$ cat src/rtl/sseg_hex_fmt_if.sv
// Formatter-to-host/driver bundle: display request in, segment word and handshake out.
interface sseg_hex_fmt_if;
  logic [31:0] value;
  logic [7:0]  dp;
  logic [7:0]  blank;
  logic        lzs;
  logic        load;
  logic        sseg_idle;
  logic [63:0] din;
  logic [7:0]  digit_en;
  logic        start;
  logic        busy;
  logic        done;

  modport master (
    output value, dp, blank, lzs, load, sseg_idle,
    input  din, digit_en, start, busy, done
  );

  modport slave (
    input  value, dp, blank, lzs, load, sseg_idle,
    output din, digit_en, start, busy, done
  );
endinterface

$ cat src/rtl/sseg_hex_fmt.sv
// Hex-to-segment formatter and transfer sequencer for the seven-segment shift driver.
// Encodes one digit per cycle (7 down to 0), then runs the start/idle handshake.
module sseg_hex_fmt #(
  parameter int unsigned REFRESH_CYCLES = 0,
  parameter bit          SEG_ACTIVE_LOW = 1'b0
) (
  input  logic          clk,
  input  logic          rst,
  sseg_hex_fmt_if.slave bus
);

  typedef enum logic [2:0] {
    S_IDLE,
    S_ENCODE,
    S_ISSUE,
    S_WAIT_BUSY,
    S_WAIT_DONE
  } state_t;

  localparam logic [23:0] TC_VAL = (REFRESH_CYCLES == 0) ? 24'd0 : 24'(REFRESH_CYCLES - 1);

  state_t      r_state;
  logic        r_pending;
  logic [23:0] r_timer;
  logic [31:0] r_value;
  logic [7:0]  r_dp;
  logic [7:0]  r_blank;
  logic        r_lzs;
  logic [2:0]  r_k;
  logic        r_leading;
  logic [63:0] r_din;
  logic [7:0]  r_en;

  logic [3:0]  w_nib;
  logic        w_dpk;
  logic        w_supp;
  logic        w_en;
  logic [7:0]  w_seg;
  logic [7:0]  w_raw;
  logic [7:0]  w_byte;
  logic        w_start;
  logic        w_tc;
  logic        w_idle_exit;

  always_comb begin
    w_nib  = r_value[{r_k, 2'b00} +: 4];
    w_dpk  = r_dp[r_k];
    w_seg  = 8'h00;
    case (w_nib)
      4'h0: w_seg = 8'hFC;
      4'h1: w_seg = 8'h60;
      4'h2: w_seg = 8'hDA;
      4'h3: w_seg = 8'hF2;
      4'h4: w_seg = 8'h66;
      4'h5: w_seg = 8'hB6;
      4'h6: w_seg = 8'hBE;
      4'h7: w_seg = 8'hE0;
      4'h8: w_seg = 8'hFE;
      4'h9: w_seg = 8'hF6;
      4'hA: w_seg = 8'hEE;
      4'hB: w_seg = 8'h3E;
      4'hC: w_seg = 8'h9C;
      4'hD: w_seg = 8'h7A;
      4'hE: w_seg = 8'h9E;
      4'hF: w_seg = 8'h8E;
      default: w_seg = 8'h00;
    endcase
    w_raw  = w_seg | {7'b0, w_dpk};
    w_supp = r_lzs & r_leading & (w_nib == 4'h0) & ~w_dpk & (r_k != 3'd0);
    w_en   = ~r_blank[r_k] & ~w_supp;
    w_byte = '0;
    if (w_en) begin
      w_byte = SEG_ACTIVE_LOW ? ~w_raw : w_raw;
    end
  end

  // start/done follow sseg_idle within the same cycle so start can never
  // coincide with a busy driver.
  assign w_start     = (r_state == S_ISSUE) & bus.sseg_idle;
  assign w_tc        = (REFRESH_CYCLES != 0) && (r_timer == TC_VAL) && !w_start;
  assign w_idle_exit = (r_state == S_IDLE) && (r_pending || bus.load);

  always_ff @(posedge clk or negedge rst) begin
    if (!rst) begin
      r_timer <= '0;
    end else if (REFRESH_CYCLES != 0) begin
      if (w_start || (r_timer == TC_VAL)) begin
        r_timer <= '0;
      end else begin
        r_timer <= r_timer + 24'd1;
      end
    end
  end

  always_ff @(posedge clk or negedge rst) begin
    if (!rst) begin
      r_state   <= S_IDLE;
      r_pending <= 1'b0;
      r_value   <= '0;
      r_dp      <= '0;
      r_blank   <= '0;
      r_lzs     <= 1'b0;
      r_k       <= '0;
      r_leading <= 1'b0;
      r_din     <= '0;
      r_en      <= '0;
    end else begin
      if (w_idle_exit) begin
        r_pending <= 1'b0;
      end else if (bus.load || w_tc) begin
        r_pending <= 1'b1;
      end

      case (r_state)
        S_IDLE: begin
          if (w_idle_exit) begin
            r_value   <= bus.value;
            r_dp      <= bus.dp;
            r_blank   <= bus.blank;
            r_lzs     <= bus.lzs;
            r_k       <= 3'd7;
            r_leading <= 1'b1;
            r_state   <= S_ENCODE;
          end
        end
        S_ENCODE: begin
          r_din[{r_k, 3'b000} +: 8] <= w_byte;
          r_en[r_k]                 <= w_en;
          if ((w_nib != 4'h0) || w_dpk) begin
            r_leading <= 1'b0;
          end
          if (r_k == 3'd0) begin
            r_state <= S_ISSUE;
          end else begin
            r_k <= r_k - 3'd1;
          end
        end
        S_ISSUE: begin
          if (bus.sseg_idle) begin
            r_state <= S_WAIT_BUSY;
          end
        end
        S_WAIT_BUSY: begin
          if (!bus.sseg_idle) begin
            r_state <= S_WAIT_DONE;
          end
        end
        S_WAIT_DONE: begin
          if (bus.sseg_idle) begin
            r_state <= S_IDLE;
          end
        end
        default: r_state <= S_IDLE;
      endcase
    end
  end

  assign bus.din      = r_din;
  assign bus.digit_en = r_en;
  assign bus.start    = w_start;
  assign bus.busy     = (r_state != S_IDLE);
  assign bus.done     = (r_state == S_WAIT_DONE) & bus.sseg_idle;

endmodule

$ cat src/flat_wrapper.sv
// flat-port wrapper written by rule: the top's interface ports become plain ports
module sseg_hex_fmt_flat 
#(
  parameter int unsigned REFRESH_CYCLES = 0,
  parameter bit          SEG_ACTIVE_LOW = 1'b0
)
  (clk, rst, bus_value, bus_dp, bus_blank, bus_lzs, bus_load, bus_sseg_idle, bus_din, bus_digit_en, bus_start, bus_busy, bus_done);
  sseg_hex_fmt_if bus_i ();
  input  logic clk;
  input  logic rst;
  input wire logic [$bits(bus_i.value)-1:0] bus_value;
  input wire logic [$bits(bus_i.dp)-1:0] bus_dp;
  input wire logic [$bits(bus_i.blank)-1:0] bus_blank;
  input wire logic [$bits(bus_i.lzs)-1:0] bus_lzs;
  input wire logic [$bits(bus_i.load)-1:0] bus_load;
  input wire logic [$bits(bus_i.sseg_idle)-1:0] bus_sseg_idle;
  output wire logic [$bits(bus_i.din)-1:0] bus_din;
  output wire logic [$bits(bus_i.digit_en)-1:0] bus_digit_en;
  output wire logic [$bits(bus_i.start)-1:0] bus_start;
  output wire logic [$bits(bus_i.busy)-1:0] bus_busy;
  output wire logic [$bits(bus_i.done)-1:0] bus_done;
  assign bus_i.value = bus_value;
  assign bus_i.dp = bus_dp;
  assign bus_i.blank = bus_blank;
  assign bus_i.lzs = bus_lzs;
  assign bus_i.load = bus_load;
  assign bus_i.sseg_idle = bus_sseg_idle;
  assign bus_din = bus_i.din;
  assign bus_digit_en = bus_i.digit_en;
  assign bus_start = bus_i.start;
  assign bus_busy = bus_i.busy;
  assign bus_done = bus_i.done;
  sseg_hex_fmt #(.REFRESH_CYCLES(REFRESH_CYCLES), .SEG_ACTIVE_LOW(SEG_ACTIVE_LOW)) u_core (.clk(clk), .rst(rst), .bus(bus_i));
endmodule
$ cat config.mk
export PLATFORM = asap7
export DESIGN_NAME = sseg_hex_fmt_flat
export DESIGN_NICKNAME = d
export VERILOG_FILES = /design/src/rtl/sseg_hex_fmt_if.sv /design/src/rtl/sseg_hex_fmt.sv /design/src/flat_wrapper.sv
export SDC_FILE = /design/constraint.sdc
export NUM_CORES = 1
export LEC_CHECK = 0
export ABC_CLOCK_PERIOD_IN_PS = 410
export CAP_MARGIN = 20
export CORE_ASPECT_RATIO = 1.2
export CORE_MARGIN = 1.2
export CORE_UTILIZATION = 61
export CORNER = TC
export DETAILED_ROUTE_END_ITERATION = 10
export DONT_BUFFER_PORTS = 1
export PLACE_DENSITY = 0.88
export SLEW_MARGIN = 20
export SYNTH_ARGS = -nofsm -noshare
export SYNTH_HDL_FRONTEND = slang
export SYNTH_SLANG_ARGS = --single-unit
$ cat constraint.sdc
# times in ps, capacitances in fF
create_clock -name clk -period 410 [get_ports clk]
set_input_delay 61.5 -clock clk [delete_from_list [all_inputs] [get_ports clk]]
set_output_delay 61.5 -clock clk [all_outputs]
set_load 0.5 [all_outputs]
==> metrics.txt, run 1 <==
status finished, final reports clean; post-DR vias/cell approximately 6.8; Worst Hold Class input pin to flop; Cell Count Post-Placement around 850; NumNets Final a little over 900; Yosys cell types 36; flop2flop setup slack between 10 and 15 ps; Filler Cell Count 628; worst reg-to-reg path cell count 9; Synth Flop Type DFFASRHQNx1; Routed M2 length 608 µm; crit-path max FO 32; TritonCTS clock tree done; via count roughly 6600; WL/cell a little over 2 µm; site row count 49; # H-tree levels 4; TritonRoute pass-1 iters 3; Post-DRT Antenna Nets 0; Skew-Pair Late Insertion Delay ~85 ps; Die Height between 15 and 20 µm; num ports ~130; FF/Latch Area ~50 µm²; overall power around 2.4 mW; First DRT Iteration DRCs approximately 160; sequential element share of the synthesized area 52.7%; vias in the first global route 6335; VDD IR max roughly 9700 µV; DR WL M3 1070 µm; final wirelength between 1500 and 2000 µm; CP startpoint u_core.r_k[1]$_DFFE_PN0P_; Synth area leaders DFFASRHQNx1 (53%), AO21x1 (9.2%), NOR2x1 (8.6%); Yosys top cell area share a little over half; post-layout util between 70% and 80%; # diodes 0; XOR/XNOR Fraction of Synth Area less than 1%; Req. time, crit path between 400 and 500 ps; largest family of logic cells by synthesized area simple AND/OR/NAND/NOR gates; Critical R2R Capture u_core.bus.din[54]$_DFFE_PN0P_; critical path type flop to flop; dpl hpwl about 1300 µm; Max Cap Violations 0; area delta synth->final 23.0%; WL M4 between 200 and 250 µm; asr flop ratio synth 100%; Finished Cell Area roughly 110 µm²; Sum Neg Setup Slack 0 ps; adder-cell area share of the yosys netlist less than 1%; Buffers on Ports 0; worst setup slack after layout 11.1 ps; Clock Pin Slew Worst Setup and Hold Paths between 10 and 15 ps; Post-Route Skew 6.93 ps; period utilization a little over nine tenths; total CTS buffers 17; worst r2r src u_core.r_k[1]$_DFFE_PN0P_; Initial Util a little over three fifths; warnings from Yosys 1; Finished Layout Cells around 980; total die area around 220 µm²; GRT Residual Overflow 0; CP startpoint kind flop; RSZ-0062 raised after global routing no; FF+latch count, synth between 100 and 150; max-slew violations 0; Setup crit end u_core.bus.din[54]$_DFFE_PN0P_; count leader, synth DFFASRHQNx1; Die Width 13.7 µm; Core ar. roughly 150 µm²; Pwr per Cell Area ~21000 nW/µm²; layout cell share with drive strength beyond 1 between 20% and 30%; Leak Pwr around 75 nW; GRT Overall Usage approximately 11%; placed cell areas slightly above 100 µm²; Mapped Cells ~630; Max Fclk approximately 2500 MHz; post-synth top area cell DFFASRHQNx1; crit path time final approximately 400 ps; detailed-route DRC error count 0; post-synthesis compound-gate area fraction 19.1%; area taken by multi-input logic gates about 37 µm²; clock tree buffer depth 2; Least-Margin Pin Slew 135 ps; DP Worst Slack roughly 19 ps; CTS root buf BUFx4; synthesized area 92.8 µm²; synth cell count leaders DFFASRHQNx1 (129), AO21x1 (98), INVx1 (96), NOR2x1 (91), AND2x2 (36); Synth Area per Inst 0.148 µm²; Final setup viols 0; CP Capture Type flop; Slew HR between 50 and 60%; global-route wire length before repair roughly 3100 µm; largest net degree at the start of global routing 130; critical path arrival 473 ps; Routability Congestion about 0.54; simple-gate area share of the yosys netlist between 10% and 20%; Final Hold Viols 0; hold_ws approximately 8 ps; clk sink count 129
cell type report:
type / count / share of cell area, %
Tie cell: 129 / 4.94
Clock inverter: 6 / 0.447
Timing Repair Buffer: 129 / 9.21
Inverter: 96 / 3.68
Multi-Input combinational cell: 369 / 32.2
Sequential cell: 129 / 42.9
Tap cell: 98 / 2.50
Clock buffer: 26 / 4.20
state kept, by name (all words and copies together) (netlist names):
register	flops
u_core.r_leading	1
u_core.r_dp	8
u_core.r_k	3
u_core.r_pending	1
u_core.r_lzs	1
u_core.bus.digit_en	8
u_core.bus.din	64
u_core.r_value	32
u_core.r_blank	8
u_core.r_state	3
timing repair:
action / CTS / global route
hold buffers: 100 / 4
endpoints found under the setup margin: 0 / 1
setup buffers: 0 / 0
endpoints found under the hold margin: 181 / 69
how the worst min path moves through the flow:
stage	start	end	slack (ps)	cells past startpoint
after CTS	bus_blank[6]	u_core.r_blank[6]$_DFFE_PN0P_	0.005	2
after global routing	bus_sseg_idle	u_core.r_state[2]$_DFFE_PN0P_	3	3
after detailed placement	rst	u_core.bus.din[24]$_DFFE_PN0P_	44	0
final	bus_sseg_idle	u_core.r_state[2]$_DFFE_PN0P_	8	3
after global placement	rst	u_core.bus.din[20]$_DFFE_PN0P_	45	0
after floorplan	rst	u_core.bus.digit_en[0]$_DFFE_PN0P_	40	0
placed cells by master, fill, tap and decap left out, types with 5 or more instances in the layout:
| cell type | n |
|---|---|
| OR4x1 | 5 |
| NOR2x1 | 91 |
| BUFx10 | 19 |
| AND3x1 | 16 |
| BUFx3 | 20 |
| OR3x1 | 8 |
| OAI21x1 | 8 |
| NAND2x1 | 22 |
| TIEHIx1 | 129 |
| AO21x1 | 97 |
| OAI22x1 | 25 |
| BUFx8 | 6 |
| INVx1 | 96 |
| NAND2x2 | 7 |
| AND2x2 | 36 |
| AND4x1 | 6 |
| DFFASRHQNx1 | 129 |
| BUFx2 | 105 |
| OA211x2 | 14 |
| AO21x2 | 7 |
layer usage:
metal | part of all wire, % | global-route usage (%)
M2 | 31 | 23.1
M3 | 54 | 25.1
M4 | 11 | 3.59
M5 | 3.8 | 3.38
M6 | 0 | 0
M7 | 0 | 0
power breakdown:
group	switching, mW	leakage [nW]	total (mW)	internal [mW]
logic	0.691	45.5	1.27	0.576
registers	0.135	21.4	0.726	0.591
clock network	0.149	7.56	0.391	0.242
critical path, cell delays in order (launching register included):
cell,delay (ps)
DFFASRHQNx1,68
BUFx6f,39
NAND2x1,13
OA211x2,38
OR5x1,53
AND2x2,28
OR5x2,71
BUFx6f,32
AND2x4,21
AO21x2,23
cells by family after synthesis:
group | after synthesis
AO/OA/AOI/OAI | 166
XOR/XNOR | 2
adder cells (fa/ha/maj) | 1
buffers and inverters | 130
flip-flops | 129
other | 1
AND/OR/NAND/NOR | 200
Note: power is estimated with default switching activity, not from simulation.
==> inputs of run 2 (changes only) <==
--- a/config.mk
+++ b/config.mk
@@ -5,15 +5,17 @@
 export SDC_FILE = /design/constraint.sdc
 export NUM_CORES = 1
 export LEC_CHECK = 0
-export ABC_CLOCK_PERIOD_IN_PS = 410
+export ABC_CLOCK_PERIOD_IN_PS = 495
 export CAP_MARGIN = 20
+export CELL_PAD_IN_SITES_DETAIL_PLACEMENT = 2
+export CELL_PAD_IN_SITES_GLOBAL_PLACEMENT = 2
 export CORE_ASPECT_RATIO = 1.2
 export CORE_MARGIN = 1.2
-export CORE_UTILIZATION = 61
+export CORE_UTILIZATION = 46
 export CORNER = TC
 export DETAILED_ROUTE_END_ITERATION = 10
 export DONT_BUFFER_PORTS = 1
-export PLACE_DENSITY = 0.88
+export PLACE_DENSITY = 0.95
 export SLEW_MARGIN = 20
 export SYNTH_ARGS = -nofsm -noshare
 export SYNTH_HDL_FRONTEND = slang
==> constraint.sdc (replaced) <==
# times in ps, capacitances in fF
create_clock -name clk -period 495 [get_ports clk]
set_input_delay 74.25 -clock clk [delete_from_list [all_inputs] [get_ports clk]]
set_output_delay 74.25 -clock clk [all_outputs]
set_load 0.5 [all_outputs]
==> metrics.txt, run 2 (synthesis gave the netlist of run 1 again) <==
status finished, final reports clean; WL M4 188 µm (-15%); Die Width 15.4 µm (+12%); Leak Pwr 68.7 nW (-7.8%); critical path's largest stage delay 75 ps (+4 ps); Least-Margin Pin Slew 209 ps (+74.3 ps); VDD IR max 5280 µV (-46%); Die Height 18.0 µm (+13%); CP cell instances BUFx6f -> INVx1 -> AND4x1 -> AOI211x1 -> AND3x1 -> OR5x2 -> AND4x2 -> AO21x1; layout cell share with drive strength beyond 1 20.9% (-5.9 points); clk sink count 129 (unchanged); CP startpoint kind flop; NumNets Final 859 (-7.0%); vias in the first global route 6377 (+0.66%); num ports 128 (unchanged); # diodes 0 (unchanged); Post-CTS Repair Setup Buffers 0 (unchanged); Final Hold Viols 0 (unchanged); via count 6417 (-3.4%); Routability Congestion 0.540 (+0.15%); CP Capture Type flop; Worst Hold Class input pin to asynchronous set/reset pin; Crit path max-delay family simple AND/OR/NAND/NOR gates; TritonCTS clock tree done; WL/cell 2.70 µm (+34%); Max Cap Violations 0 (unchanged); First DRT Iteration DRCs 229 (+44%); RSZ-0062 raised after global routing no; # H-tree levels 4 (unchanged); hold_buf cts 51 (-49%); flip-flop count of the largest register after layout 64 (unchanged); critical path arrival 532 ps (+59 ps); max-slew violations 0 (unchanged); Sum Neg Setup Slack 0 ps (unchanged); Skew-Pair Late Insertion Delay 85 ps (about the same); clock tree buffer depth 2 (unchanged); crit path time final 469 ps (+70.1 ps); Post-Route Skew 5.91 ps (-1.02 ps); critical path type flop to flop; GRT Residual Overflow 0 (unchanged); largest net degree at the start of global routing 130 (unchanged); final wirelength 2520 µm (+27%); TritonRoute pass-1 iters 3 (unchanged); WP buf/inv 2 (unchanged); total CTS buffers 17 (unchanged); Core ar. 199 µm² (+34%); CTS root buf BUFx4; total die area 276 µm² (+27%); post-DR vias/cell 6.88 (+1.7%); Max stage delay cell, worst path OR5x2; global-route wire length before repair 3810 µm (+22%); Pwr per Cell Area 17300 nW/µm² (-17%); Max Fclk 2130 MHz (-15%); Clock Pin Slew Worst Setup and Hold Paths 15 ps (about the same); Final setup viols 0 (unchanged); commonest non-fill, non-tap cells in the layout DFFASRHQNx1 (129), TIEHIx1 (129), AO21x1 (98), INVx1 (96), NOR2x1 (91); Buffers on Ports 0 (unchanged); GRT Overall Usage 11.2% (-0.14 points); crit-path max FO 35 (+9.4%); Post-DRT Antenna Nets 0 (unchanged); detailed-route DRC error count 0 (unchanged); DR WL M3 1420 µm (+32%); area delta synth->final 18.5%; Req. time, crit path 558 ps (+74 ps); period utilization 94.7% (-2.5 points); Initial Util 46.7% (-16 points); Routed M2 length 835 µm (+37%); site row count 57 (+16%); dpl hpwl 1660 µm (+24%); Slew HR 34.6% (-23 points); overall power 1.90 mW (-20%); flop2flop setup slack 26 ps (+15 ps)
run 2: report_power, final:
part           switching, mW  leakage, nW  internal, mW
Sequential             0.122         21.4         0.490
Clock                  0.143         7.58         0.186
Combinational          0.569         39.7         0.389
run 2: final cells by class:
cell class | instances | area, µm²
inverter | 96 | 4.20
multi-input combinational | 369 | 36.7
clock buffer | 21 | 4.16
tie | 129 | 5.64
timing repair buffer | 64 | 5.47
fill | 1327 | 88.7
clock inverter | 11 | 1.55
tap | 114 | 3.32
sequential | 129 | 48.9
run 2: worst paths after layout:
kind                                                     from                            endpoint  depth (start not counted)
min reg2reg                u_core.bus.digit_en[6]$_DFFE_PN0P_  u_core.bus.digit_en[6]$_DFFE_PN0P_                          1
max in group asynchronous                                 rst       u_core.r_blank[1]$_DFFE_PN0P_                          3
min in group clk                                     bus_load        u_core.r_pending$_DFFE_PN0P_                          3
max                                 u_core.r_k[1]$_DFFE_PN0P_      u_core.bus.din[53]$_DFFE_PN0P_                          8
max reg2reg                         u_core.r_k[1]$_DFFE_PN0P_      u_core.bus.din[53]$_DFFE_PN0P_                          8
min                                                       rst  u_core.bus.digit_en[3]$_DFFE_PN0P_                          2
run 2: worst register-to-register path: stages, from the launching register on:
cell and delay [ps]:
DFFASRHQNx1 60, BUFx6f 38, INVx1 56, AND4x1 40
AOI211x1 23, AND3x1 54, OR5x2 76, AND4x2 74
AO21x1 28
run 2: metrics by stage:
| step | worst slack, ps | util (%) | instances | hold WS [ps] | area, µm² |
|---|---|---|---|---|---|
| 2_1_floorplan | 120 | - | 757 | 53.1 | 98.4 |
| 4_1_cts | 24.1 | 55.1 | 931 | 6.81 | 109 |
| 6_report | 26.0 | 55.3 | 933 | 2.63 | 110 |
| 5_1_grt | 7.52 | 55.3 | 933 | 2.66 | 110 |
| 3_3_place_gp | 51.3 | 50.3 | 848 | 56.7 | 99.9 |
| 3_5_place_dp | 32.1 | 50.3 | 848 | 55.9 | 99.9 |
run 2: per-layer routing:
| metal | GRT usage, % | vias up | share of wire [%] |
|---|---|---|---|
| M1 | - | 2277 | - |
| M2 | 22.0 | 3674 | 33 |
| M3 | 25.8 | 385 | 56 |
| M4 | 3.30 | 81 | 7.5 |
| M5 | 2.83 | 0 | 2.9 |
| M6 | 0 | 0 | 0 |
| M7 | 0 | - | 0 |
==> inputs of run 3 (changes only) <==
--- a/config.mk
+++ b/config.mk
@@ -7,11 +7,11 @@
 export LEC_CHECK = 0
 export ABC_CLOCK_PERIOD_IN_PS = 495
 export CAP_MARGIN = 20
-export CELL_PAD_IN_SITES_DETAIL_PLACEMENT = 2
-export CELL_PAD_IN_SITES_GLOBAL_PLACEMENT = 2
+export CELL_PAD_IN_SITES_DETAIL_PLACEMENT = 1
+export CELL_PAD_IN_SITES_GLOBAL_PLACEMENT = 1
 export CORE_ASPECT_RATIO = 1.2
 export CORE_MARGIN = 1.2
-export CORE_UTILIZATION = 46
+export CORE_UTILIZATION = 55
 export CORNER = TC
 export DETAILED_ROUTE_END_ITERATION = 10
 export DONT_BUFFER_PORTS = 1
==> metrics.txt, run 3 (synthesis gave the netlist of run 1 again) <==
Switching Share 43.2% (-0.73 points); Clock Power Share 17.1% (-0.2 points); Die Height 16.6 µm (-7.4%); critical path type flop to flop; Post-CTS Repair Setup Buffers 0 (unchanged); commonest non-fill, non-tap cells in the layout DFFASRHQNx1 (129), TIEHIx1 (129), AO21x1 (98), INVx1 (96), NOR2x1 (91); Worst Hold Class input pin to asynchronous set/reset pin; Max Cap Violations 0 (unchanged); TritonRoute pass-1 iters 4 (+1); dpl hpwl 1470 µm (-11%); num ports 128 (unchanged); # H-tree levels 4 (unchanged); critical path arrival 511 ps (-21 ps); max-slew violations 0 (unchanged); TritonCTS clock tree done; Logic pwr share 50.2% (-0.2 points); area taken by multi-input logic gates 36.7 µm² (unchanged); post-DR vias/cell 6.96 (+1.2%); Filler Cell Count 1211 (-8.7%); CP startpoint kind flop; FF/Latch Area 48.9 µm² (unchanged); Pwr per Cell Area 17200 nW/µm² (-0.66%); Initial Util 56.1% (+9.4 points); Final setup viols 0 (unchanged); status finished with violations; CP startpoint u_core.r_k[1]$_DFFE_PN0P_; Finished Layout Cells 921 (-1.3%); worst r2r src u_core.r_k[1]$_DFFE_PN0P_; Buffers on Ports 0 (unchanged); First DRT Iteration DRCs 186 (-19%); Sum Neg Setup Slack 0 ps (unchanged); GRT Overall Usage 11.7% (+0.51 points); CP Capture Type flop; Least-Margin Pin Slew 256 ps (+46.5 ps); clock tree buffer depth 2 (unchanged); failing checks hold timing; Sw Pwr 0.804 mW (-3.6%); flip-flop count of the largest register after layout 64 (unchanged); Post-DRT Antenna Nets 0 (unchanged); VDD IR max 4510 µV (-15%); Cell Count Post-Placement 838 (-1.2%); crit path time final 448 ps (-21.3 ps); Post-Route Skew 6.03 ps (+0.120 ps); hold_buf cts 51 (unchanged); global-route wire length before repair 3550 µm (-6.9%); internal power 1.06 mW (-0.76%); Leak Pwr 67.4 nW (-2.0%); Die Width 14.3 µm (-7.2%); total die area 237 µm² (-14%); post-layout util 65.6% (+10 points); detailed-route DRC error count 0 (unchanged); NumNets Final 857 (-0.23%); layout cell share with drive strength beyond 1 20.7% (-0.19 points); Max Fclk 2230 MHz (+4.7%); Skew-Pair Late Insertion Delay 85 ps (about the same); crit-path max FO 34 (-2.9%); final wirelength 2230 µm (-11%); # diodes 0 (unchanged); RSZ-0062 raised after global routing no; clk sink count 129 (unchanged); vias in the first global route 6293 (-1.3%); period utilization 90.5% (-4.3 points); Req. time, crit path 558 ps (about the same); hold_ws -3.27 ps (-5.90 ps); Routability Congestion 0.545 (+0.85%); Final Hold Viols 1 (+1); Core ar. 165 µm² (-17%); Sequential Power Share 32.7% (+0.5 points); area delta synth->final 16.8%; total CTS buffers 17 (unchanged); Slew HR 20.1% (-15 points); via count 6411 (-0.094%); GRT Residual Overflow 0 (unchanged); Clock Pin Slew Worst Setup and Hold Paths 15 ps (about the same); CTS root buf BUFx4; largest net degree at the start of global routing 130 (unchanged); site row count 52 (-8.8%); WL/cell 2.42 µm (-10%)
-- run 3: through the flow --
step	cell area [µm²]	worst slack [ps]	power, mW
6_report	108	47.2	1.86
5_1_grt	108	32.1	1.93
4_1_cts	108	49.2	1.85
3_5_place_dp	99.5	55.0	1.52
3_3_place_gp	99.5	63.4	1.49
2_1_floorplan	98.4	120	1.42
-- run 3: routing by layer --
| layer | GRT usage (%) | vias up | wire length (µm) |
|---|---|---|---|
| M5 | 3.31 | 0 | 67 |
| M1 | - | 2273 | - |
| M7 | 0 | - | 0 |
| M2 | 23.6 | 3593 | 735 |
| M4 | 3.62 | 78 | 197 |
| M6 | 0 | 0 | 0 |
| M3 | 26.2 | 467 | 1230 |
-- run 3: layout make-up --
class	count	share of cell area, %
Timing Repair Buffer	62	4.47
Sequential cell	129	45.1
Inverter	96	3.87
Clock buffer	22	3.87
Multi-Input combinational cell	369	33.8
Tap cell	104	2.80
Clock inverter	10	0.834
Tie cell	129	5.21
-- run 3: worst paths after layout --
path / to / slack (ps) / cells after the start
max: u_core.bus.din[53]$_DFFE_PN0P_ / 47 / 8
min: u_core.bus.digit_en[3]$_DFFE_PN0P_ / -3 / 1
max reg2reg: u_core.bus.din[53]$_DFFE_PN0P_ / 47 / 8
min reg2reg: u_core.bus.digit_en[2]$_DFFE_PN0P_ / 57 / 1
max in group asynchronous: u_core.r_blank[3]$_DFFE_PN0P_ / 405 / 1
min in group clk: u_core.r_pending$_DFFE_PN0P_ / 9 / 3
-- run 3: critical path: stages, from the launching register on --
cell,delay [ps]
DFFASRHQNx1,61
BUFx3,49
AND2x2,46
AND3x1,23
AOI211x1,22
AND3x1,52
OR5x2,73
AND4x2,68
AO21x1,25
-- run 3: power groups by stage --
stage          combinational (mW)  clock [mW]  sequential (mW)
6_report                    0.935       0.318            0.609
3_5_place_dp                0.907           0            0.610
3_3_place_gp                0.884           0            0.605
4_1_cts                     0.927       0.317            0.605
2_1_floorplan               0.831           0            0.587
5_1_grt                     0.981       0.330            0.616
